Note: the PDK is modified. The flow below ran on IHP SG13G2 with a modified .lib file, in which the cells' delays, pin capacitances and power were randomly rescaled. The results are therefore not those of the original IHP SG13G2. The other PDK files (.lef, .gds, wire RC) are unchanged.

$ cat src/rtl/serial_sub_pkg.sv
`default_nettype none
// ============================================================================
// serial_sub_pkg : shared encodings and limits for the bit-serial subtractor
// Revision: 1.0
// ============================================================================
package serial_sub_pkg;

   localparam int SUB_WMIN = 2;
   localparam int SUB_WMAX = 32;

   localparam logic [0:0] ST_IDLE = 1'b0;
   localparam logic [0:0] ST_RUN  = 1'b1;

   // Signed overflow of a - b: operand signs differ and the result sign
   // disagrees with the minuend.
   function automatic logic sub_ovf(input logic a_msb,
                                    input logic b_msb,
                                    input logic d_msb);
      return (a_msb != b_msb) && (d_msb != a_msb);
   endfunction

endpackage : serial_sub_pkg
`default_nettype wire

$ cat src/rtl/fullsubtractor.sv
`default_nettype none
// ============================================================================
// fullsubtractor : gate-level single-bit full subtractor (a - b - bin)
// Revision: 1.0
// ============================================================================
module fullsubtractor (
   input  logic a,
   input  logic b,
   input  logic bin,
   output logic diff,
   output logic bout
);

   wire w_axb;
   wire w_na;
   wire w_nab;
   wire w_nx;
   wire w_nxb;

   xor u_x1  (w_axb, a, b);
   xor u_x2  (diff, w_axb, bin);
   not u_n1  (w_na, a);
   and u_a1  (w_nab, w_na, b);
   not u_n2  (w_nx, w_axb);
   and u_a2  (w_nxb, w_nx, bin);
   or  u_o1  (bout, w_nab, w_nxb);

endmodule : fullsubtractor
`default_nettype wire

$ cat src/rtl/serial_subtractor.sv
`default_nettype none
// ============================================================================
// serial_subtractor : bit-serial a - b, LSB first, WIDTH cycles per result
// Revision: 1.0
// ============================================================================
module serial_subtractor
   import serial_sub_pkg::*;
#(
   parameter int WIDTH = 8
) (
   input  logic             clk,
   input  logic             rst_n,
   input  logic             start,
   input  logic [WIDTH-1:0] a,
   input  logic [WIDTH-1:0] b,
   output logic             busy,
   output logic             done,
   output logic [WIDTH-1:0] diff,
   output logic             borrow_out,
   output logic             ovf
);

   localparam int               CNT_W    = (WIDTH > 1) ? $clog2(WIDTH) : 1;
   localparam logic [CNT_W-1:0] CNT_LAST = CNT_W'(WIDTH - 1);

   generate
      if (WIDTH < SUB_WMIN || WIDTH > SUB_WMAX) begin : g_width_check
         $error("serial_subtractor: WIDTH %0d outside legal range", WIDTH);
      end
   endgenerate

   logic [0:0]       state_q, state_d;
   logic [CNT_W-1:0] cnt_q, cnt_d;
   logic [WIDTH-1:0] sa_q, sa_d;
   logic [WIDTH-1:0] sb_q, sb_d;
   logic [WIDTH-1:0] sd_q, sd_d;
   logic             bw_q, bw_d;
   logic             amsb_q, amsb_d;
   logic             bmsb_q, bmsb_d;
   logic [WIDTH-1:0] diff_q, diff_d;
   logic             borrow_q, borrow_d;
   logic             ovf_q, ovf_d;
   logic             done_q, done_d;

   logic             w_bit;
   logic             w_bout;
   logic             w_last;
   logic             w_accept;
   logic [WIDTH-1:0] w_sd_next;

   fullsubtractor u_fs (
      .a    (sa_q[0]),
      .b    (sb_q[0]),
      .bin  (bw_q),
      .diff (w_bit),
      .bout (w_bout)
   );

   assign w_accept  = (state_q == ST_IDLE) && start;
   assign w_last    = (state_q == ST_RUN) && (cnt_q == CNT_LAST);
   assign w_sd_next = {w_bit, sd_q[WIDTH-1:1]};

   // ---------------- state register ----------------
   always_ff @(posedge clk or negedge rst_n) begin
      if (!rst_n) begin
         state_q <= ST_IDLE;
      end else begin
         state_q <= state_d;
      end
   end

   // ---------------- next-state logic ----------------
   always_comb begin
      state_d = state_q;
      case (state_q)
         ST_IDLE: if (start)  state_d = ST_RUN;
         ST_RUN:  if (w_last) state_d = ST_IDLE;
         default:             state_d = ST_IDLE;
      endcase
   end

   // ---------------- datapath next-state ----------------
   always_comb begin
      cnt_d  = cnt_q;
      sa_d   = sa_q;
      sb_d   = sb_q;
      sd_d   = sd_q;
      bw_d   = bw_q;
      amsb_d = amsb_q;
      bmsb_d = bmsb_q;
      if (w_accept) begin
         sa_d   = a;
         sb_d   = b;
         sd_d   = '0;
         bw_d   = 1'b0;
         cnt_d  = '0;
         amsb_d = a[WIDTH-1];
         bmsb_d = b[WIDTH-1];
      end else if (state_q == ST_RUN) begin
         sa_d  = {1'b0, sa_q[WIDTH-1:1]};
         sb_d  = {1'b0, sb_q[WIDTH-1:1]};
         sd_d  = w_sd_next;
         bw_d  = w_bout;
         // Parking at zero on the final bit keeps the counter from wrapping.
         cnt_d = w_last ? '0 : cnt_q + 1'b1;
      end
   end

   // ---------------- output logic ----------------
   always_comb begin
      done_d   = w_last;
      diff_d   = diff_q;
      borrow_d = borrow_q;
      ovf_d    = ovf_q;
      if (w_last) begin
         diff_d   = w_sd_next;
         borrow_d = w_bout;
         ovf_d    = sub_ovf(amsb_q, bmsb_q, w_bit);
      end
   end

   always_ff @(posedge clk or negedge rst_n) begin
      if (!rst_n) begin
         cnt_q    <= '0;
         sa_q     <= '0;
         sb_q     <= '0;
         sd_q     <= '0;
         bw_q     <= 1'b0;
         amsb_q   <= 1'b0;
         bmsb_q   <= 1'b0;
         diff_q   <= '0;
         borrow_q <= 1'b0;
         ovf_q    <= 1'b0;
         done_q   <= 1'b0;
      end else begin
         cnt_q    <= cnt_d;
         sa_q     <= sa_d;
         sb_q     <= sb_d;
         sd_q     <= sd_d;
         bw_q     <= bw_d;
         amsb_q   <= amsb_d;
         bmsb_q   <= bmsb_d;
         diff_q   <= diff_d;
         borrow_q <= borrow_d;
         ovf_q    <= ovf_d;
         done_q   <= done_d;
      end
   end

   assign busy       = (state_q == ST_RUN);
   assign done       = done_q;
   assign diff       = diff_q;
   assign borrow_out = borrow_q;
   assign ovf        = ovf_q;

endmodule : serial_subtractor
`default_nettype wire
$ cat config.mk
export PLATFORM = ihp-sg13g2
export DESIGN_NAME = serial_subtractor
export DESIGN_NICKNAME = d
export VERILOG_FILES = /design/src/rtl/serial_sub_pkg.sv /design/src/rtl/fullsubtractor.sv /design/src/rtl/serial_subtractor.sv
export SDC_FILE = /design/constraint.sdc
export NUM_CORES = 1
export LEC_CHECK = 0
export BUFFER_PORTS_ARGS = -buffer_cell sg13g2_buf_4
export CAP_MARGIN = 5
export CELL_PAD_IN_SITES_DETAIL_PLACEMENT = 1
export CELL_PAD_IN_SITES_GLOBAL_PLACEMENT = 1
export CORE_MARGIN = 20
export CORE_UTILIZATION = 42
export CTS_BUF_LIST = sg13g2_buf_2
export DETAILED_ROUTE_END_ITERATION = 8
export GPL_TIMING_DRIVEN = 0
export LIB_FILES = /design/modified/sg13g2_stdcell_typ_1p20V_25C.lib
export PLACE_DENSITY_LB_ADDON = 0.3
export SYNTH_ARGS = -nofsm -noshare
export SYNTH_HDL_FRONTEND = slang
export SYNTH_SLANG_ARGS = --single-unit
$ cat constraint.sdc
create_clock -name clk -period 0.8 [get_ports clk]
set_input_delay 0.12 -clock clk [delete_from_list [all_inputs] [get_ports clk]]
set_output_delay 0.12 -clock clk [all_outputs]
set_load 0.02 [all_outputs]
$ cat ihp-sg13g2_excerpts/config.mk
# Excerpt of ihp-sg13g2/config.mk
# The design's config.mk overrides what is set with ?=.
export DONT_USE_CELLS += \
sg13g2_lgcp_1 \
sg13g2_sighold \
sg13g2_slgcp_1 \
sg13g2_dfrbp_2
export MIN_ROUTING_LAYER    ?= Metal2
export MAX_ROUTING_LAYER    ?= Metal5
$ cat ihp-sg13g2_excerpts/tech.lef
# Excerpt of ihp-sg13g2/lef/sg13g2_tech.lef
LAYER Metal1
  TYPE ROUTING ;
  DIRECTION HORIZONTAL ;
  PITCH 0.42 ;
  WIDTH 0.16 ;
END Metal1
LAYER Metal2
  TYPE ROUTING ;
  DIRECTION VERTICAL ;
  PITCH 0.48 ;
  WIDTH 0.20 ;
END Metal2
LAYER Metal3
  TYPE ROUTING ;
  DIRECTION HORIZONTAL ;
  PITCH 0.42 ;
  WIDTH 0.20 ;
END Metal3
LAYER Metal4
  TYPE ROUTING ;
  DIRECTION VERTICAL ;
  PITCH 0.48 ;
  WIDTH 0.20 ;
END Metal4
LAYER Metal5
  TYPE ROUTING ;
  DIRECTION HORIZONTAL ;
  PITCH 0.42 ;
  WIDTH 0.20 ;
END Metal5
# Excerpt of ihp-sg13g2/lef/sg13g2_stdcell.lef
SITE CoreSite
  CLASS CORE ;
  SIZE 0.48 BY 3.78 ;
END CoreSite
$ cat ihp-sg13g2_excerpts/setRC.tcl
# Excerpt of ihp-sg13g2/setRC.tcl
# kohm/um and pF/um, for estimates until the routed wires are extracted.
set_layer_rc -layer Metal2 -resistance 2.53519E-03 -capacitance 1.69121E-04
set_layer_rc -layer Metal3 -resistance 1.54329E-03 -capacitance 1.82832E-04
set_layer_rc -layer Metal4 -resistance 6.31424E-04 -capacitance 1.66454E-04
set_layer_rc -layer Metal5 -resistance 6.84051E-04 -capacitance 8.57431E-05
set_wire_rc -signal -resistance 2.07259E-03 -capacitance 1.73072E-04
set_wire_rc -clock -resistance 2.48603E-03 -capacitance 1.44812E-04
$ cat ihp-sg13g2_excerpts/modified/cells.lib
/* modified .lib (not the original values) */
/* Excerpt of the modified library that the flow read. It holds, for a selection of cell families,
   the type with the most instances after synthesis of the first run. It also covers part of the
   worst setup path after layout of the first run. Some of that path's arcs have their delay table,
   with only the index points near the path's slews and loads. Where several tables fit an arc's
   edges, the slowest sets its delay; tables that set no delay on this path are left out. The other
   tables are samples, cut to their first index points. Other cells, attributes and tables are
   omitted. */
/* /design/modified/sg13g2_stdcell_typ_1p20V_25C.lib (modified) */
library (sg13g2_stdcell_typ_1p20V_25C) {
  delay_model : table_lookup;
  capacitive_load_unit (1,pf);
  leakage_power_unit : "1pW";
  time_unit : "1ns";
  voltage_unit : "1V";
  input_threshold_pct_fall : 50;
  input_threshold_pct_rise : 50;
  nom_voltage : 1.2;
  output_threshold_pct_fall : 50;
  output_threshold_pct_rise : 50;
  slew_lower_threshold_pct_fall : 20;
  slew_lower_threshold_pct_rise : 20;
  slew_upper_threshold_pct_fall : 80;
  slew_upper_threshold_pct_rise : 80;
  power_lut_template (POWER_7x7ds1) {
    variable_1 : input_transition_time;
    variable_2 : total_output_net_capacitance;
  }
  lu_table_template (TIMING_DELAY_7x7ds1) {
    variable_1 : input_net_transition;
    variable_2 : total_output_net_capacitance;
  }
  power_lut_template (passive_POWER_7x1ds1) {
    variable_1 : input_transition_time;
  }
  cell (sg13g2_a21oi_1) {
    area : 9.072;
    cell_leakage_power : 115.622;
    pin (Y) {
      direction : "output";
      function : "!((A1*A2)+B1)";
      timing () {
        related_pin : "A1";
        timing_sense : negative_unate;
        timing_type : combinational;
        cell_rise (TIMING_DELAY_7x7ds1) {
          index_1 ("0.0186, 0.0966");
          index_2 ("0.001, 0.0234, 0.039");
          values ( \
            "0.0328371, 0.125092, 0.188115", \
            "0.0508535, 0.147813, 0.211133" \
          );
        }
      }
    }
    pin (A1) {
      direction : "input";
      capacitance : 0.00310434;
    }
    pin (A2) {
      direction : "input";
      capacitance : 0.00314097;
    }
    pin (B1) {
      direction : "input";
      capacitance : 0.00296464;
    }
  }
  cell (sg13g2_buf_1) {
    area : 7.2576;
    cell_leakage_power : 98.1821;
    pin (X) {
      direction : "output";
      function : "A";
    }
    pin (A) {
      direction : "input";
      capacitance : 0.00239919;
    }
  }
  cell (sg13g2_buf_8) {
    area : 23.5872;
    pin (X) {
      direction : "output";
      function : "A";
      timing () {
        related_pin : "A";
        timing_sense : positive_unate;
        timing_type : combinational;
        cell_rise (TIMING_DELAY_7x7ds1) {
          index_1 ("0.0186, 0.0966");
          index_2 ("0.001, 0.1872");
          values ( \
            "0.0536356, 0.123563", \
            "0.0899314, 0.160987" \
          );
        }
      }
    }
    pin (A) {
      direction : "input";
      capacitance : 0.00907973;
    }
  }
  cell (sg13g2_dfrbpq_1) {
    area : 48.9888;
    cell_leakage_power : 689.197;
    pin (Q) {
      direction : "output";
      function : "IQ";
    }
    pin (CLK) {
      direction : "input";
      capacitance : 0.00232653;
      internal_power () {
        rise_power (passive_POWER_7x1ds1) {
          index_1 ("0.0186, 0.0966, 0.174");
          values ( \
            "0.0149132, 0.0143917, 0.0144273" \
          );
        }
      }
    }
    pin (D) {
      direction : "input";
      capacitance : 0.00119248;
    }
    pin (RESET_B) {
      direction : "input";
      capacitance : 0.00427279;
    }
    ff (IQ,IQN) {
      clear : "RESET_B'";
      clocked_on : "CLK";
      next_state : "D";
    }
  }
  cell (sg13g2_dfrbpq_2) {
    area : 50.8032;
    pin (Q) {
      direction : "output";
      function : "IQ";
      timing () {
        related_pin : "CLK";
        timing_sense : non_unate;
        timing_type : rising_edge;
        cell_rise (TIMING_DELAY_7x7ds1) {
          index_1 ("0.0186, 0.0966");
          index_2 ("0.001, 0.0468");
          values ( \
            "0.164129, 0.23446", \
            "0.200927, 0.271249" \
          );
        }
      }
    }
    pin (CLK) {
      direction : "input";
      capacitance : 0.00233441;
    }
    pin (D) {
      direction : "input";
      capacitance : 0.00119556;
    }
    pin (RESET_B) {
      direction : "input";
      capacitance : 0.0043098;
    }
    ff (IQ,IQN) {
      clear : "RESET_B'";
      clocked_on : "CLK";
      next_state : "D";
    }
  }
  cell (sg13g2_inv_1) {
    area : 5.4432;
    cell_leakage_power : 93.8748;
    pin (Y) {
      direction : "output";
      function : "!(A)";
    }
    pin (A) {
      direction : "input";
      capacitance : 0.00295347;
    }
  }
  cell (sg13g2_inv_8) {
    area : 18.144;
    pin (Y) {
      direction : "output";
      function : "!(A)";
      timing () {
        related_pin : "A";
        timing_sense : negative_unate;
        timing_type : combinational;
        cell_rise (TIMING_DELAY_7x7ds1) {
          index_1 ("0.0186, 0.0966, 0.174");
          index_2 ("0.001, 0.1872, 0.312");
          values ( \
            "0.0192714, 0.0998609, 0.151134", \
            "0.0354585, 0.149878, 0.203225", \
            "0.0431919, 0.189582, 0.249126" \
          );
        }
      }
    }
    pin (A) {
      direction : "input";
      capacitance : 0.0231242;
    }
  }
  cell (sg13g2_mux2_1) {
    area : 18.144;
    cell_leakage_power : 426.166;
    pin (X) {
      direction : "output";
      function : "(!S*A0)+(S*A1)";
      timing () {
        related_pin : "S";
        timing_sense : negative_unate;
        timing_type : combinational;
        when : "(A0 * !A1)";
        cell_fall (TIMING_DELAY_7x7ds1) {
          index_1 ("0.0186, 0.0966");
          index_2 ("0.001, 0.0234");
          values ( \
            "0.0914806, 0.135091", \
            "0.113515, 0.157078" \
          );
        }
      }
    }
    pin (A0) {
      direction : "input";
      capacitance : 0.00244688;
    }
    pin (A1) {
      direction : "input";
      capacitance : 0.00253846;
    }
    pin (S) {
      direction : "input";
      capacitance : 0.00444427;
    }
  }
  cell (sg13g2_nand2_1) {
    area : 7.2576;
    cell_leakage_power : 71.4961;
    pin (Y) {
      direction : "output";
      function : "!(A*B)";
      internal_power () {
        related_pin : "B";
        rise_power (POWER_7x7ds1) {
          index_1 ("0.0186, 0.0966");
          index_2 ("0.001, 0.0234, 0.039");
          values ( \
            "0.00234014, 0.00251714, 0.00248753", \
            "0.00215713, 0.00235383, 0.00236007" \
          );
        }
      }
    }
    pin (A) {
      direction : "input";
      capacitance : 0.00268391;
    }
    pin (B) {
      direction : "input";
      capacitance : 0.00276965;
    }
  }
  cell (sg13g2_nand4_1) {
    area : 10.8864;
    pin (Y) {
      direction : "output";
      function : "!(A*B*C*D)";
      timing () {
        related_pin : "A";
        timing_sense : negative_unate;
        timing_type : combinational;
        cell_fall (TIMING_DELAY_7x7ds1) {
          index_1 ("0.0186, 0.0966");
          index_2 ("0.001, 0.0234");
          values ( \
            "0.0525708, 0.217313", \
            "0.0766211, 0.247941" \
          );
        }
      }
    }
    pin (A) {
      direction : "input";
      capacitance : 0.00267006;
    }
    pin (B) {
      direction : "input";
      capacitance : 0.00279962;
    }
    pin (C) {
      direction : "input";
      capacitance : 0.00281704;
    }
    pin (D) {
      direction : "input";
      capacitance : 0.00278939;
    }
  }
  cell (sg13g2_nor2b_1) {
    area : 9.072;
    cell_leakage_power : 139.376;
    pin (Y) {
      direction : "output";
      function : "!(A+!B_N)";
      timing () {
        related_pin : "A";
        timing_sense : negative_unate;
        timing_type : combinational;
        cell_rise (TIMING_DELAY_7x7ds1) {
          index_1 ("0.0186, 0.0966");
          index_2 ("0.001, 0.0234");
          values ( \
            "0.0317898, 0.151279", \
            "0.0524287, 0.183024" \
          );
        }
      }
    }
    pin (A) {
      direction : "input";
      capacitance : 0.00318659;
    }
    pin (B_N) {
      direction : "input";
      capacitance : 0.00246986;
    }
  }
  cell (sg13g2_o21ai_1) {
    area : 9.072;
    cell_leakage_power : 172.23;
    pin (Y) {
      direction : "output";
      function : "!((A1+A2)*B1)";
      timing () {
        related_pin : "A1";
        timing_sense : negative_unate;
        timing_type : combinational;
        cell_rise (TIMING_DELAY_7x7ds1) {
          index_1 ("0.0186, 0.0966, 0.174");
          index_2 ("0.001, 0.0234, 0.039");
          values ( \
            "0.0614942, 0.205737, 0.304505", \
            "0.0877204, 0.235549, 0.334578", \
            "0.104773, 0.261064, 0.360455" \
          );
        }
      }
      internal_power () {
        related_pin : "B1";
        rise_power (POWER_7x7ds1) {
          index_1 ("0.0186, 0.0966, 0.174");
          index_2 ("0.001, 0.0234, 0.039");
          values ( \
            "0.00163983, 0.00213711, 0.00212973", \
            "0.00149133, 0.00190857, 0.0019463", \
            "0.0016349, 0.0017685, 0.00190053" \
          );
        }
      }
    }
    pin (A1) {
      direction : "input";
      capacitance : 0.0030344;
    }
    pin (A2) {
      direction : "input";
      capacitance : 0.00300654;
    }
    pin (B1) {
      direction : "input";
      capacitance : 0.00288867;
    }
  }
  cell (sg13g2_xnor2_1) {
    area : 14.5152;
    cell_leakage_power : 329.156;
    pin (Y) {
      direction : "output";
      function : "!(A^B)";
      timing () {
        related_pin : "A";
        timing_sense : non_unate;
        timing_type : combinational;
        cell_rise (TIMING_DELAY_7x7ds1) {
          index_1 ("0.0186, 0.0966, 0.174");
          index_2 ("0.001, 0.0234, 0.039");
          values ( \
            "0.0359014, 0.123034, 0.182389", \
            "0.0540789, 0.144265, 0.20386", \
            "0.0653712, 0.162602, 0.222712" \
          );
        }
      }
    }
    pin (A) {
      direction : "input";
      capacitance : 0.00489096;
    }
    pin (B) {
      direction : "input";
      capacitance : 0.00442683;
    }
  }
}
The following results are with the modified .lib, not the original.
**Use of the excerpt's cells after synthesis of the first run**

Instances and area:

| cell | count | total area (µm²) |
|---|---|---|
| dfrbpq_1 | 41 | 2,008.5 |
| nand2_1 | 31 | 225.0 |
| o21ai_1 | 25 | 226.8 |
| a21oi_1 | 18 | 163.3 |
| nor2b_1 | 15 | 136.1 |
| mux2_1 | 12 | 217.7 |
| buf_1 | 5 | 36.3 |
| xnor2_1 | 2 | 29.0 |
| inv_1 | 2 | 10.9 |
| buf_8 | 1 | 23.6 |
| nand4_1 | 1 | 10.9 |
| other types (9) | 18 | 168.7 |
| total | 171 | 3,256.8 |

**Worst setup path after layout of the first run, arc by arc**

Extracted parasitics: loads include the wires, and delays are computed at the effective capacitance, not at the whole load.

- Kind: register to register
- Clock arrival at the launching flip-flop: 0.2304 ns

Arc by arc:

| cell | timing arc | edges | input wire delay (ns) | input transition (ns) | output load (pF) | arc delay (ns) |
|---|---|---|---|---|---|---|
| dfrbpq_2 | CLK->Q | rise->rise | 0.0000 | 0.0519 | 0.0128 | 0.1979 |
| buf_8 | A->X | rise->rise | 0.0001 | 0.0388 | 0.0381 | 0.0767 |
| nand4_1 | A->Y | rise->fall | 0.0005 | 0.0307 | 0.0045 | 0.0822 |
| buf_4 | A->X | fall->fall | 0.0000 | 0.0856 | 0.0231 | 0.1056 |
| buf_16 | A->X | fall->fall | 0.0003 | 0.0320 | 0.0699 | 0.0778 |
| inv_8 | A->Y | fall->rise | 0.0012 | 0.0274 | 0.0184 | 0.0289 |
| mux2_1 | S->X | rise->fall | 0.0002 | 0.0216 | 0.0026 | 0.0955 |

- Arrival time: 0.8974 ns
- Required time: 0.9269 ns
- Setup slack: 0.0295 ns

The following results are with the modified .lib, not the original.
==> results_tabular.tex, run 1 <==
\begin{tabular}{lr}
\hline
Metric & Value \\
\hline
\multicolumn{2}{l}{\textbf{Worst setup path}} \\
\quad Critical R2R Launch & busy \\
\quad Critical Path AT & 0.90 ns \\
\quad Cell class contributing the biggest share of worst-path delay & buffers and inverters \\
\quad Reg-to-Reg End & borrow\_out \\
\quad Worst Path Max Fanout & 8 \\
\quad Required time reported for the critical path endpoint & slightly above 0.9 ns \\
\quad Critical path capture point type & register \\
\quad Ordered list of cells on the worst path & buf\_8 > nand4\_1 > buf\_4 > buf\_16 > inv\_8 > mux2\_1 \\
\quad Flop2flop setup slack & between 0.02 and 0.03 ns \\
\quad Setup crit start kind & register \\
\quad Crit path buf inv count & 4 \\
\quad Length in cells of the worst reg-to-reg path & 6 \\
\quad CP peak stage delay & around 0.20 ns \\
\quad Slowest library cell on the worst path & sg13g2\_dfrbpq\_2 \\
\quad Worst Path Class, Setup & register to register \\
\multicolumn{2}{l}{\textbf{Floorplan}} \\
\quad Area enclosed by the die boundary & between 15000 and 20000 µm² \\
\quad Height of the die & about 130 µm \\
\quad Initial Utilization & 0.4459 \\
\quad Area of the placeable core & approximately 7300 µm² \\
\quad Number of tap cells inserted & 0 \\
\quad Core Rows & 22 \\
\quad Floorplan die width & roughly 130 µm \\
\quad Boundary Pins & 31 \\
\multicolumn{2}{l}{\textbf{Worst hold path}} \\
\quad HP Start & b[7] \\
\quad Hold path endpoint & sb\_q[7] \\
\quad Type of the most critical hold path & input pin to register \\
\quad Cells on Worst Hold Path & 3 \\
\multicolumn{2}{l}{\textbf{Timing}} \\
\quad Setup repair after global routing missed its margin & true \\
\quad Finish-stage setup viols & 0 \\
\quad Top achievable clock speed & 1298 MHz \\
\quad Final max-slew violation count & 0 \\
\quad Worst slew margin relative to its limit & 0.9041 \\
\quad Share of the cycle needed by the critical path after routing & 0.9631 \\
\quad Minimum period implied by the final worst setup slack & about 0.77 ns \\
\quad Endpoints failing hold & 0 \\
\quad Setup TNS & 0 ns \\
\quad Setup skew after layout & 0.007299 ns \\
\quad Final setup slack of the worst path & just under 0.03 ns \\
\quad Measured slew at the worst slew-check pin & 0.2405 ns \\
\quad Max-fanout violation count & 0 \\
\multicolumn{2}{l}{\textbf{Clocking}} \\
\quad Latest clock arrival within the worst-skew pair & about 0.24 ns \\
\quad Number of CTS-inserted buffers & 9 \\
\quad CTS clock-pin slew for the worst setup and hold paths & 0.06 ns \\
\quad H-Tree Depth & 3 \\
\quad Sink Count & 41 \\
\quad Clock tree from TritonCTS & done \\
\quad CTS root buf & sg13g2\_buf\_2 \\
\quad Max clock buf depth & 2 \\
\multicolumn{2}{l}{\textbf{Logic synthesis}} \\
\quad Share of synthesized area occupied by flip-flops and latches & 0.6167 \\
\quad Share of Yosys cell area claimed by the top area cell type & 0.6167 \\
\quad Yosys top cell by area & sg13g2\_dfrbpq\_1 \\
\quad Post-synthesis average cell area & around 19 µm² \\
\quad Nets in the synthesized netlist & 190 \\
\quad Post-synthesis cell count & 171 \\
\quad Unique cell type count in the Yosys netlist & 20 \\
\quad Seq cells post-synth & 41 \\
\quad Yosys warning total & 1 \\
\quad Main flop type after synthesis & sg13g2\_dfrbpq\_1 \\
\quad Most area-consuming cells after synthesis & sg13g2\_dfrbpq\_1 62\%, sg13g2\_o21ai\_1 7.0\%, sg13g2\_nand2\_1 6.9\% \\
\quad Post-synth design cell area & 3257 µm² \\
\multicolumn{2}{l}{\textbf{Layout}} \\
\quad Multi-input gate area in the final layout & 1118 µm² \\
\quad Share of final-layout standard cells stronger than drive strength 1 & 0.2542 \\
\quad Finished Layout Cells & 236 \\
\quad Layout overhead on the synthesized area & 24.51\% \\
\quad Post-layout nets & between 200 and 300 \\
\quad Register area & between 2000 and 2500 µm² \\
\quad Filler Cells Inserted & between 400 and 500 \\
\quad Final Instance Area & approximately 4100 µm² \\
\quad Total inserted antenna cells & 0 \\
\multicolumn{2}{l}{\textbf{Detailed routing}} \\
\quad Vias after detailed routing & approximately 1400 \\
\quad Pre-Repair DR Iteration Count & 4 \\
\quad Antenna-violating nets left & 0 \\
\quad Vias per cell & roughly 5.7 \\
\quad Violation count after the first detailed-route iteration & between 60 and 70 \\
\quad Post-Route WL & 6.314 mm \\
\quad Residual DRC & 0 \\
\quad Total routed wire length on the Metal2 layer & 3.763 mm \\
\quad DR WL/cell & between 20 and 30 µm \\
\quad Metal4 wirelength from detailed routing & approximately 61 µm \\
\quad Metal3 wire len & between 2 and 2.5 mm \\
\multicolumn{2}{l}{\textbf{Placement}} \\
\quad Pre-CTS setup slack & -0.2237 ns \\
\quad Number of buffers inserted by port buffering & 30 \\
\quad Placed wire-length estimate & approximately 4.8 mm \\
\quad Placed Cells incl. Taps & $\sim$220 \\
\quad Area of placed instances & 3810 µm² \\
\quad Weighted congestion at the end of routability-driven global placement & $\sim$0.48 \\
\multicolumn{2}{l}{\textbf{Global route}} \\
\quad Pin count of the biggest net entering global routing & 9 \\
\quad Global routing usage summed across all routing layers & 0.05654 \\
\quad Global-route wire length before repair & between 10 and 15 mm \\
\quad Vias in the first global route & roughly 1500 \\
\quad Number of antenna violations at the first check in global routing & 0 \\
\quad Total congestion overflow after global routing & 0 \\
\multicolumn{2}{l}{\textbf{Pwr}} \\
\quad Highest ir drop seen on vdd & between 10 and 15 mV \\
\quad Leakage power & between 300 and 400 nW \\
\quad Power density over the cells & between 2000 and 2500 nW/µm² \\
\quad Total Power Consumption & between 8 and 9 mW \\
\multicolumn{2}{l}{\textbf{Job}} \\
\quad Total of max-cap violations & 0 \\
\multicolumn{2}{l}{\textbf{Outcome}} \\
\quad Result of the run & finished, final reports clean \\
\hline
\end{tabular}
## worst min-delay path, stage by stage
cell,delay [ns]
sg13g2_buf_4,0.06
sg13g2_nand2_1,0.03
sg13g2_a21oi_1,0.03
## Yosys cell counts, drive strengths merged (2+ instances only)
cell and count:
xnor2 2, nor2 4, inv 4, nand2b 4, a22oi 2, a21oi 18
nand2 31, o21ai 25, buf 10, mux2 12, dfrbpq 41, nor2b 15
## cells in the final DEF (no fill, tap or decap), types with 12 or more instances in the layout
cell type,netlist,routed
sg13g2_a21oi_1,18,18
sg13g2_buf_1,5,17
sg13g2_buf_2,3,23
sg13g2_buf_4,1,31
sg13g2_dfrbpq_1,41,40
sg13g2_mux2_1,12,12
sg13g2_nand2_1,31,31
sg13g2_nor2b_1,15,15
sg13g2_o21ai_1,25,25
## metrics by stage
stage               utilization  hold WS [ns]
detailed placement       0.5216        0.2606
global placement         0.5057        0.2540
finish                   0.5551       0.03232
floorplan                     -        0.2103
global route             0.5551      0.004376
CTS                      0.5460       0.01673
## worst max-delay path by stage
stage	slack [ns]	depth (start not counted)	to	from
floorplan	0.05	5	borrow_out	busy
finish	0.03	6	borrow_out	busy
global route	-0.02	5	borrow_out	cnt_q[1]
CTS	0.002	5	sa_q[5]	busy
global placement	0.04	5	diff[7]	busy
detailed placement	-0.22	7	sa_q[6]	start
## logic make-up (layout without fill, tap and decap cells)
kind of cell / Yosys count / in the layout / synth area share
compound gates: 46 / 46 / 0.1303
xor+xnor: 2 / 2 / 0.008914
simple gates: 56 / 56 / 0.1371
buf+inv: 14 / 79 / 0.04011
flops: 41 / 41 / 0.6167
mux: 12 / 12 / 0.06685
## routing by layer
| layer | track usage | part of all wire | vias to the layer above |
|---|---|---|---|
| Metal3 | 0.08123 | 0.39 | 7 |
| Metal5 | 0 | 0 | - |
| Metal2 | 0.1540 | 0.60 | 617 |
| Metal4 | 0 | 0.0097 | 0 |
| Metal1 | - | - | 730 |
## flip-flops by register name (all words and copies together) (netlist names)
name,cells
bmsb_q,1
busy,1
cnt_q,3
sd_q,7
bw_q,1
done,1
ovf,1
diff,8
sa_q,8
borrow_out,1
amsb_q,1
sb_q,8
## final cells by class
class                      count  share of cell area
clock buffer                  16             0.03579
multi-input combinational    116              0.2756
buffer                        10             0.02506
inverter                       4            0.008949
sequential                    41              0.4958
timing repair buffer          49              0.1588
## where the power goes
part	internal (mW)	total, mW	switching [mW]
clock	0.352	0.769	0.416
combinational	1.05	1.97	0.916
sequential	5.30	5.64	0.332
total	6.71	8.37	1.66
## timing repair
item	CTS	global route
setup buffers	2	0
pin swaps	1	0
endpoints found under the hold margin	0	1
hold buffers	0	1
gates resized for setup	4	8
endpoints found under the setup margin	12	16
(Power assumes the default switching activity.)
==> run 2: changes to the inputs <==
- CORE_UTILIZATION: 42 -> 41
- CTS_BUF_LIST: sg13g2_buf_2 -> not set
- CTS_CLUSTER_DIAMETER: not set -> 120
The following results are with the modified .lib, not the original.
==> run 2 against run 1 <==
  * Clock skew is 0.00074 ns lower
  * Die area is 1.7% higher
  * Highest routed layer unchanged
  * Worst hold slack better by 0.030 ns
  * Register-to-register slack hardly changed
  * Non-clock buffer count is 1 higher
  * Largest cell class unchanged
  * Worst setup slack worse by 0.0075 ns
==> results_tabular.tex, run 2 (synthesized netlist as in run 1, its figures left out) <==
\begin{tabular}{lr}
\hline
Metric & Value \\
\hline
\multicolumn{2}{l}{\textbf{Outcome}} \\
\quad Result of the run & finished, final reports clean \\
\multicolumn{2}{l}{\textbf{Worst setup path}} \\
\quad Worst Path Class, Setup & register to register \\
\quad Setup crit start kind & register \\
\quad Worst Path Max Fanout & 8 (unchanged) \\
\quad Required time reported for the critical path endpoint & 0.91 ns (-0.02 ns) \\
\quad Ordered list of cells on the worst path & buf\_8 > nand4\_1 > buf\_4 > buf\_16 > inv\_8 > mux2\_1 \\
\quad Critical Path AT & 0.89 ns (about the same) \\
\quad Critical path capture point type & register \\
\quad Length in cells of the worst reg-to-reg path & 6 (unchanged) \\
\quad Slowest library cell on the worst path & sg13g2\_dfrbpq\_2 \\
\quad CP peak stage delay & 0.20 ns (about the same) \\
\multicolumn{2}{l}{\textbf{Pwr}} \\
\quad Power density over the cells & 2094 nW/µm² (+1.4\%) \\
\quad Total Power Consumption & 8.570 mW (+2.4\%) \\
\quad Highest ir drop seen on vdd & 9.963 mV (-32\%) \\
\quad Leakage power & 365.1 nW (+0.83\%) \\
\multicolumn{2}{l}{\textbf{Floorplan}} \\
\quad Area enclosed by the die boundary & 16670 µm² (+1.7\%) \\
\quad Initial Utilization & 0.4410 (-0.004820) \\
\quad Core Rows & 22 (unchanged) \\
\quad Area of the placeable core & 7385 µm² (+1.1\%) \\
\quad Number of tap cells inserted & 0 (unchanged) \\
\quad Height of the die & 129.1 µm (+0.83\%) \\
\quad Boundary Pins & 31 (unchanged) \\
\quad Floorplan die width & 129.1 µm (+0.83\%) \\
\multicolumn{2}{l}{\textbf{Detailed routing}} \\
\quad Residual DRC & 0 (unchanged) \\
\quad Violation count after the first detailed-route iteration & 56 (-11\%) \\
\quad Pre-Repair DR Iteration Count & 4 (unchanged) \\
\quad Post-Route WL & 6.588 mm (+4.3\%) \\
\quad DR WL/cell & 27.80 µm (+3.9\%) \\
\quad Antenna-violating nets left & 0 (unchanged) \\
\quad Vias per cell & 6.025 (+5.0\%) \\
\quad Vias after detailed routing & 1428 (+5.5\%) \\
\multicolumn{2}{l}{\textbf{Placement}} \\
\quad Number of buffers inserted by port buffering & 30 (unchanged) \\
\quad Area of placed instances & 3810 µm² (unchanged) \\
\quad Weighted congestion at the end of routability-driven global placement & 0.4912 (+3.1\%) \\
\quad Placed wire-length estimate & 4.992 mm (+3.4\%) \\
\multicolumn{2}{l}{\textbf{Timing}} \\
\quad Setup TNS & 0 ns (unchanged) \\
\quad Setup repair after global routing missed its margin & true \\
\quad Post-route worst hold slack & 0.06219 ns (+0.02987 ns) \\
\quad Finish-stage setup viols & 0 (unchanged) \\
\quad Final max-slew violation count & 0 (unchanged) \\
\quad Minimum period implied by the final worst setup slack & 0.7780 ns (+0.007514 ns) \\
\quad Share of the cycle needed by the critical path after routing & 0.9725 (+0.009392) \\
\quad Measured slew at the worst slew-check pin & 0.2052 ns (-0.03533 ns) \\
\quad Setup skew after layout & 0.006564 ns (-0.0007353 ns) \\
\quad Max-fanout violation count & 0 (unchanged) \\
\quad Top achievable clock speed & 1285 MHz (-0.97\%) \\
\quad Endpoints failing hold & 0 (unchanged) \\
\quad Worst slew margin relative to its limit & 0.9182 (+0.01409) \\
\multicolumn{2}{l}{\textbf{Clocking}} \\
\quad CTS root buf & sg13g2\_buf\_4 \\
\quad H-Tree Depth & 3 (unchanged) \\
\quad Post-cts hold buffer count & 0 (unchanged) \\
\quad Max clock buf depth & 2 (unchanged) \\
\quad Latest clock arrival within the worst-skew pair & 0.21 ns (-0.03 ns) \\
\quad CTS clock-pin slew for the worst setup and hold paths & 0.04 ns (-0.02 ns) \\
\quad Sink Count & 41 (unchanged) \\
\quad Clock tree from TritonCTS & done \\
\quad Number of CTS-inserted buffers & 9 (unchanged) \\
\multicolumn{2}{l}{\textbf{Global route}} \\
\quad Vias in the first global route & 1540 (+3.1\%) \\
\quad Global-route wire length before repair & 10.41 mm (+3.5\%) \\
\quad Pin count of the biggest net entering global routing & 9 (unchanged) \\
\quad Global routing usage summed across all routing layers & 0.05731 (+0.0007766) \\
\quad Total congestion overflow after global routing & 0 (unchanged) \\
\quad Number of antenna violations at the first check in global routing & 0 (unchanged) \\
\multicolumn{2}{l}{\textbf{Layout}} \\
\quad Share of the core filled with cells & 0.5543 (-0.0008420) \\
\quad Share of final-layout standard cells stronger than drive strength 1 & 0.2363 (-0.01795) \\
\quad Commonest cells after routing, fill and taps aside & 42 x sg13g2\_buf\_4, 39 x sg13g2\_dfrbpq\_1, 31 x sg13g2\_nand2\_1 \\
\quad Total inserted antenna cells & 0 (unchanged) \\
\quad Final Instance Area & 4093 µm² (+0.94\%) \\
\quad Most common cell after layout, fill and taps aside & sg13g2\_buf\_4 \\
\quad Layout overhead on the synthesized area & 25.68\% \\
\quad Post-layout nets & 251 (+0.40\%) \\
\multicolumn{2}{l}{\textbf{Worst hold path}} \\
\quad Type of the most critical hold path & input pin to register \\
\quad Cells on Worst Hold Path & 3 (unchanged) \\
\multicolumn{2}{l}{\textbf{Job}} \\
\quad Total of max-cap violations & 0 (unchanged) \\
\hline
\end{tabular}
==> run 2: changes by cell type in the layout (fill, tap and decap cells not counted) <==
cell,delta
sg13g2_buf_1,+8
sg13g2_buf_2,-16
sg13g2_buf_4,+11
sg13g2_buf_8,-1
sg13g2_dfrbpq_1,-1
sg13g2_dfrbpq_2,+1
sg13g2_dlygate4sd3_1,-1
sg13g2_nor2_1,-1
sg13g2_nor2_2,+1
==> run 2: routing by layer <==
metal / vias to the layer above / global-route usage / wire (µm)
Metal1: 736 / - / -
Metal2: 672 / 0.1481 / 3654
Metal3: 20 / 0.08826 / 2832
Metal4: 0 / 0 / 100
Metal5: - / 0 / 0
==> run 2: metrics by stage <==
stage	setup WS [ns]	cells
after global placement	0.05043	201
final	0.02201	237
after CTS	0.0008458	234
after global routing	-0.02743	237
after floorplan	0.04560	171
after detailed placement	-0.2318	217
==> run 2: critical path, delay by kind of cell (launching register included) <==
family | cells | cell delay [ns]
mux | 1 | 0.09
buf+inv | 4 | 0.30
simple gates | 1 | 0.09
flops | 1 | 0.20
==> run 2: layout make-up <==
cell class	count	area, µm²
clock buffer	16	181.4
multi-input combinational	116	1121
timing repair buffer	50	640.5
buffer	10	101.6
sequential	41	2012
inverter	4	36.29
fill	475	3291
==> run 2: timing repair <==
item | in CTS | in global routing
gates resized for setup | 6 | 9
setup endpoints to repair | 16 | 18
pin swaps | 1 | 1
setup buffers | 1 | 3
==> run 2: path summary, 6_finish.rpt <==
path | startpoint | to | slack, ns
setup / recovery | busy | diff[7] | 0.02
hold / removal | b[7] | sb_q[7] | 0.06
min in group asynchronous | rst_n | sb_q[7] | 0.19
setup reg to reg | busy | diff[7] | 0.02
max in group asynchronous | rst_n | diff[0] | 0.26
hold reg to reg | sb_q[2] | sb_q[1] | 0.27
==> run 2: power by group <==
group          switching [mW]  internal [mW]
Combinational           0.947           1.05
Sequential              0.334           5.33
Clock                   0.442          0.464
Total                    1.72           6.85
==> run 3: changes to the inputs <==
- CORE_UTILIZATION: 41 -> 48
- clock period: 0.8 -> 0.9 ns (I/O delays scaled with it)
The following results are with the modified .lib, not the original.
==> run 3 against run 2 <==
  * Die area is 10% lower
  * Critical path depth stayed put
  * Sequential cell count stayed put
  * Critical endpoint unchanged
  * Count of clock-buffer cells in the layout unchanged
  * Core utilization is 5.8 points higher
  * Power fell by 13%
  * Combinational power is 19% lower
  * Clock skew is 0.0022 ns lower
  * Clock power decreased by 12%
==> results_tabular.tex, run 3 (synthesized netlist as in run 1, its figures left out) <==
\begin{tabular}{lr}
\hline
Metric & Value \\
\hline
\multicolumn{2}{l}{\textbf{Layout}} \\
\quad Commonest cells after routing, fill and taps aside & 41 x sg13g2\_buf\_4, 40 x sg13g2\_dfrbpq\_1, 31 x sg13g2\_nand2\_1 \\
\quad Final Instance Area & 3992 µm² (-2.5\%) \\
\quad Post-layout nets & 246 (-2.0\%) \\
\quad Finished Layout Cells & 232 (-2.1\%) \\
\quad Total inserted antenna cells & 0 (unchanged) \\
\quad Layout overhead on the synthesized area & 22.56\% \\
\quad Share of final-layout standard cells stronger than drive strength 1 & 0.2069 (-0.02939) \\
\quad Most common cell after layout, fill and taps aside & sg13g2\_buf\_4 \\
\quad Filler Cells Inserted & 421 (-11\%) \\
\multicolumn{2}{l}{\textbf{Placement}} \\
\quad Area of placed instances & 3801 µm² (-0.24\%) \\
\quad Placed wire-length estimate & 4.600 mm (-7.9\%) \\
\quad Weighted congestion at the end of routability-driven global placement & 0.4834 (-1.6\%) \\
\quad Placed Cells incl. Taps & 216 (-0.46\%) \\
\quad Number of buffers inserted by port buffering & 30 (unchanged) \\
\multicolumn{2}{l}{\textbf{Timing}} \\
\quad Top achievable clock speed & 1167 MHz (-9.2\%) \\
\quad Setup TNS & 0 ns (unchanged) \\
\quad Minimum period implied by the final worst setup slack & 0.8567 ns (+0.07870 ns) \\
\quad Final max-slew violation count & 0 (unchanged) \\
\quad Setup repair after global routing missed its margin & false \\
\quad Measured slew at the worst slew-check pin & 0.2267 ns (+0.02156 ns) \\
\quad Endpoints failing hold & 0 (unchanged) \\
\quad Finish-stage setup viols & 0 (unchanged) \\
\quad Share of the cycle needed by the critical path after routing & 0.9519 (-0.02061) \\
\quad Setup skew after layout & 0.004319 ns (-0.002245 ns) \\
\quad Worst slew margin relative to its limit & 0.9096 (-0.008598) \\
\quad Max-fanout violation count & 0 (unchanged) \\
\multicolumn{2}{l}{\textbf{Global route}} \\
\quad Number of antenna violations at the first check in global routing & 0 (unchanged) \\
\quad Total congestion overflow after global routing & 0 (unchanged) \\
\quad Global routing usage summed across all routing layers & 0.06064 (+0.003326) \\
\quad Global-route wire length before repair & 9.554 mm (-8.2\%) \\
\quad Vias in the first global route & 1459 (-5.3\%) \\
\quad Pin count of the biggest net entering global routing & 9 (unchanged) \\
\multicolumn{2}{l}{\textbf{Floorplan}} \\
\quad Area of the placeable core & 6516 µm² (-12\%) \\
\quad Boundary Pins & 31 (unchanged) \\
\quad Height of the die & 122.4 µm (-5.2\%) \\
\quad Core Rows & 21 (-4.5\%) \\
\quad Initial Utilization & 0.4999 (+0.05883) \\
\quad Area enclosed by the die boundary & 14970 µm² (-10\%) \\
\quad Floorplan die width & 122.4 µm (-5.2\%) \\
\quad Number of tap cells inserted & 0 (unchanged) \\
\multicolumn{2}{l}{\textbf{Detailed routing}} \\
\quad DR WL/cell & 25.54 µm (-8.1\%) \\
\quad Metal3 wire len & 2.411 mm (-15\%) \\
\quad Total routed wire length on the Metal2 layer & 3.479 mm (-4.8\%) \\
\quad Post-Route WL & 5.925 mm (-10\%) \\
\quad Pre-Repair DR Iteration Count & 4 (unchanged) \\
\quad Metal4 wirelength from detailed routing & 34 µm (-66\%) \\
\quad Vias after detailed routing & 1351 (-5.4\%) \\
\quad Residual DRC & 0 (unchanged) \\
\quad Antenna-violating nets left & 0 (unchanged) \\
\quad Violation count after the first detailed-route iteration & 62 (+11\%) \\
\quad Vias per cell & 5.823 (-3.4\%) \\
\multicolumn{2}{l}{\textbf{Pwr}} \\
\quad Highest ir drop seen on vdd & 16.67 mV (+67\%) \\
\quad Leakage power & 270.5 nW (-26\%) \\
\quad Power density over the cells & 1865 nW/µm² (-11\%) \\
\multicolumn{2}{l}{\textbf{Clocking}} \\
\quad Sink Count & 41 (unchanged) \\
\quad CTS root buf & sg13g2\_buf\_4 \\
\quad H-Tree Depth & 3 (unchanged) \\
\quad Number of CTS-inserted buffers & 9 (unchanged) \\
\quad Clock tree from TritonCTS & done \\
\quad Post-cts hold buffer count & 0 (unchanged) \\
\quad Setup fix buffers added after clock tree synthesis & 0 (-1) \\
\quad Latest clock arrival within the worst-skew pair & 0.22 ns (about the same) \\
\quad Max clock buf depth & 2 (unchanged) \\
\quad CTS clock-pin slew for the worst setup and hold paths & 0.04 ns (about the same) \\
\multicolumn{2}{l}{\textbf{Outcome}} \\
\quad Result of the run & finished, final reports clean \\
\multicolumn{2}{l}{\textbf{Worst setup path}} \\
\quad Length in cells of the worst reg-to-reg path & 6 (unchanged) \\
\quad Worst Path Class, Setup & register to register \\
\quad Required time reported for the critical path endpoint & 1.01 ns (+0.10 ns) \\
\quad Critical Path AT & 0.97 ns (+0.08 ns) \\
\quad Setup crit start kind & register \\
\quad Worst Path Max Fanout & 8 (unchanged) \\
\quad Critical path capture point type & register \\
\quad Flop2flop setup slack & 0.04 ns (+0.02 ns) \\
\multicolumn{2}{l}{\textbf{Worst hold path}} \\
\quad Type of the most critical hold path & input pin to register \\
\quad Cells on Worst Hold Path & 3 (unchanged) \\
\multicolumn{2}{l}{\textbf{Job}} \\
\quad Total of max-cap violations & 0 (unchanged) \\
\hline
\end{tabular}
run 3: changes by cell type in the layout (fill, tap and decap cells not counted):
| cell | change |
|---|---|
| sg13g2_buf_2 | -4 |
| sg13g2_buf_1 | +1 |
| sg13g2_buf_16 | -1 |
| sg13g2_buf_4 | -1 |
| sg13g2_dfrbpq_1 | +1 |
| sg13g2_dfrbpq_2 | -1 |
| sg13g2_inv_4 | +1 |
| sg13g2_inv_8 | -1 |
| sg13g2_nor2_1 | +1 |
| sg13g2_nor2_2 | -1 |
run 3: repair_timing:
action,in CTS,in global routing
endpoints found under the setup margin,10,4
gates resized for setup,2,1
gates cloned,0,0
run 3: worst paths after layout:
| check | start | endpoint |
|---|---|---|
| max in group asynchronous | rst_n | sb_q[3] |
| min in group asynchronous | rst_n | sb_q[6] |
| worst max-delay path | busy | diff[7] |
| worst min register to register | sa_q[1] | sa_q[0] |
| worst min-delay path | b[7] | sb_q[7] |
| worst max register to register | busy | diff[7] |
run 3: worst max-delay path: stages, from the launching register on:
cell and delay (ns):
sg13g2_dfrbpq_2 0.20, sg13g2_buf_8 0.08, sg13g2_nand4_1 0.11, sg13g2_buf_4 0.11, sg13g2_buf_4 0.10, sg13g2_inv_4 0.04
sg13g2_mux2_1 0.11
run 3: per-stage QoR:
step	utilization	power, mW	hold WS [ns]	setup WS (ns)
6_report	0.6126	7.444	0.06157	0.04332
5_1_grt	0.6126	7.773	0.04461	0.004128
4_1_cts	0.6124	7.504	0.05383	0.002367
3_5_place_dp	0.5834	6.697	0.2617	-0.1483
3_3_place_gp	0.5667	6.560	0.2531	0.1327
2_1_floorplan	-	6.038	0.2253	0.09873
run 3: cell type report:
class | instances | area [µm²] | share of cell area
Buffer | 10 | 101.6 | 0.02545
Multi-Input combinational cell | 116 | 1118 | 0.2800
Inverter | 4 | 29.03 | 0.007273
Timing Repair Buffer | 45 | 551.6 | 0.1382
Sequential cell | 41 | 2010 | 0.5036
Clock buffer | 16 | 181.4 | 0.04545
run 3: where the power goes:
part / switching, mW / internal, mW
registers: 0.293 / 4.73
clock network: 0.383 / 0.412
logic: 0.765 / 0.858
total: 1.44 / 6.00
run 3: layer usage:
metal | up-vias | share of wire | GRT usage
Metal4 | 0 | 0.0057 | 0
Metal1 | 735 | - | -
Metal3 | 6 | 0.41 | 0.08409
Metal2 | 610 | 0.59 | 0.1691
Metal5 | - | 0 | 0
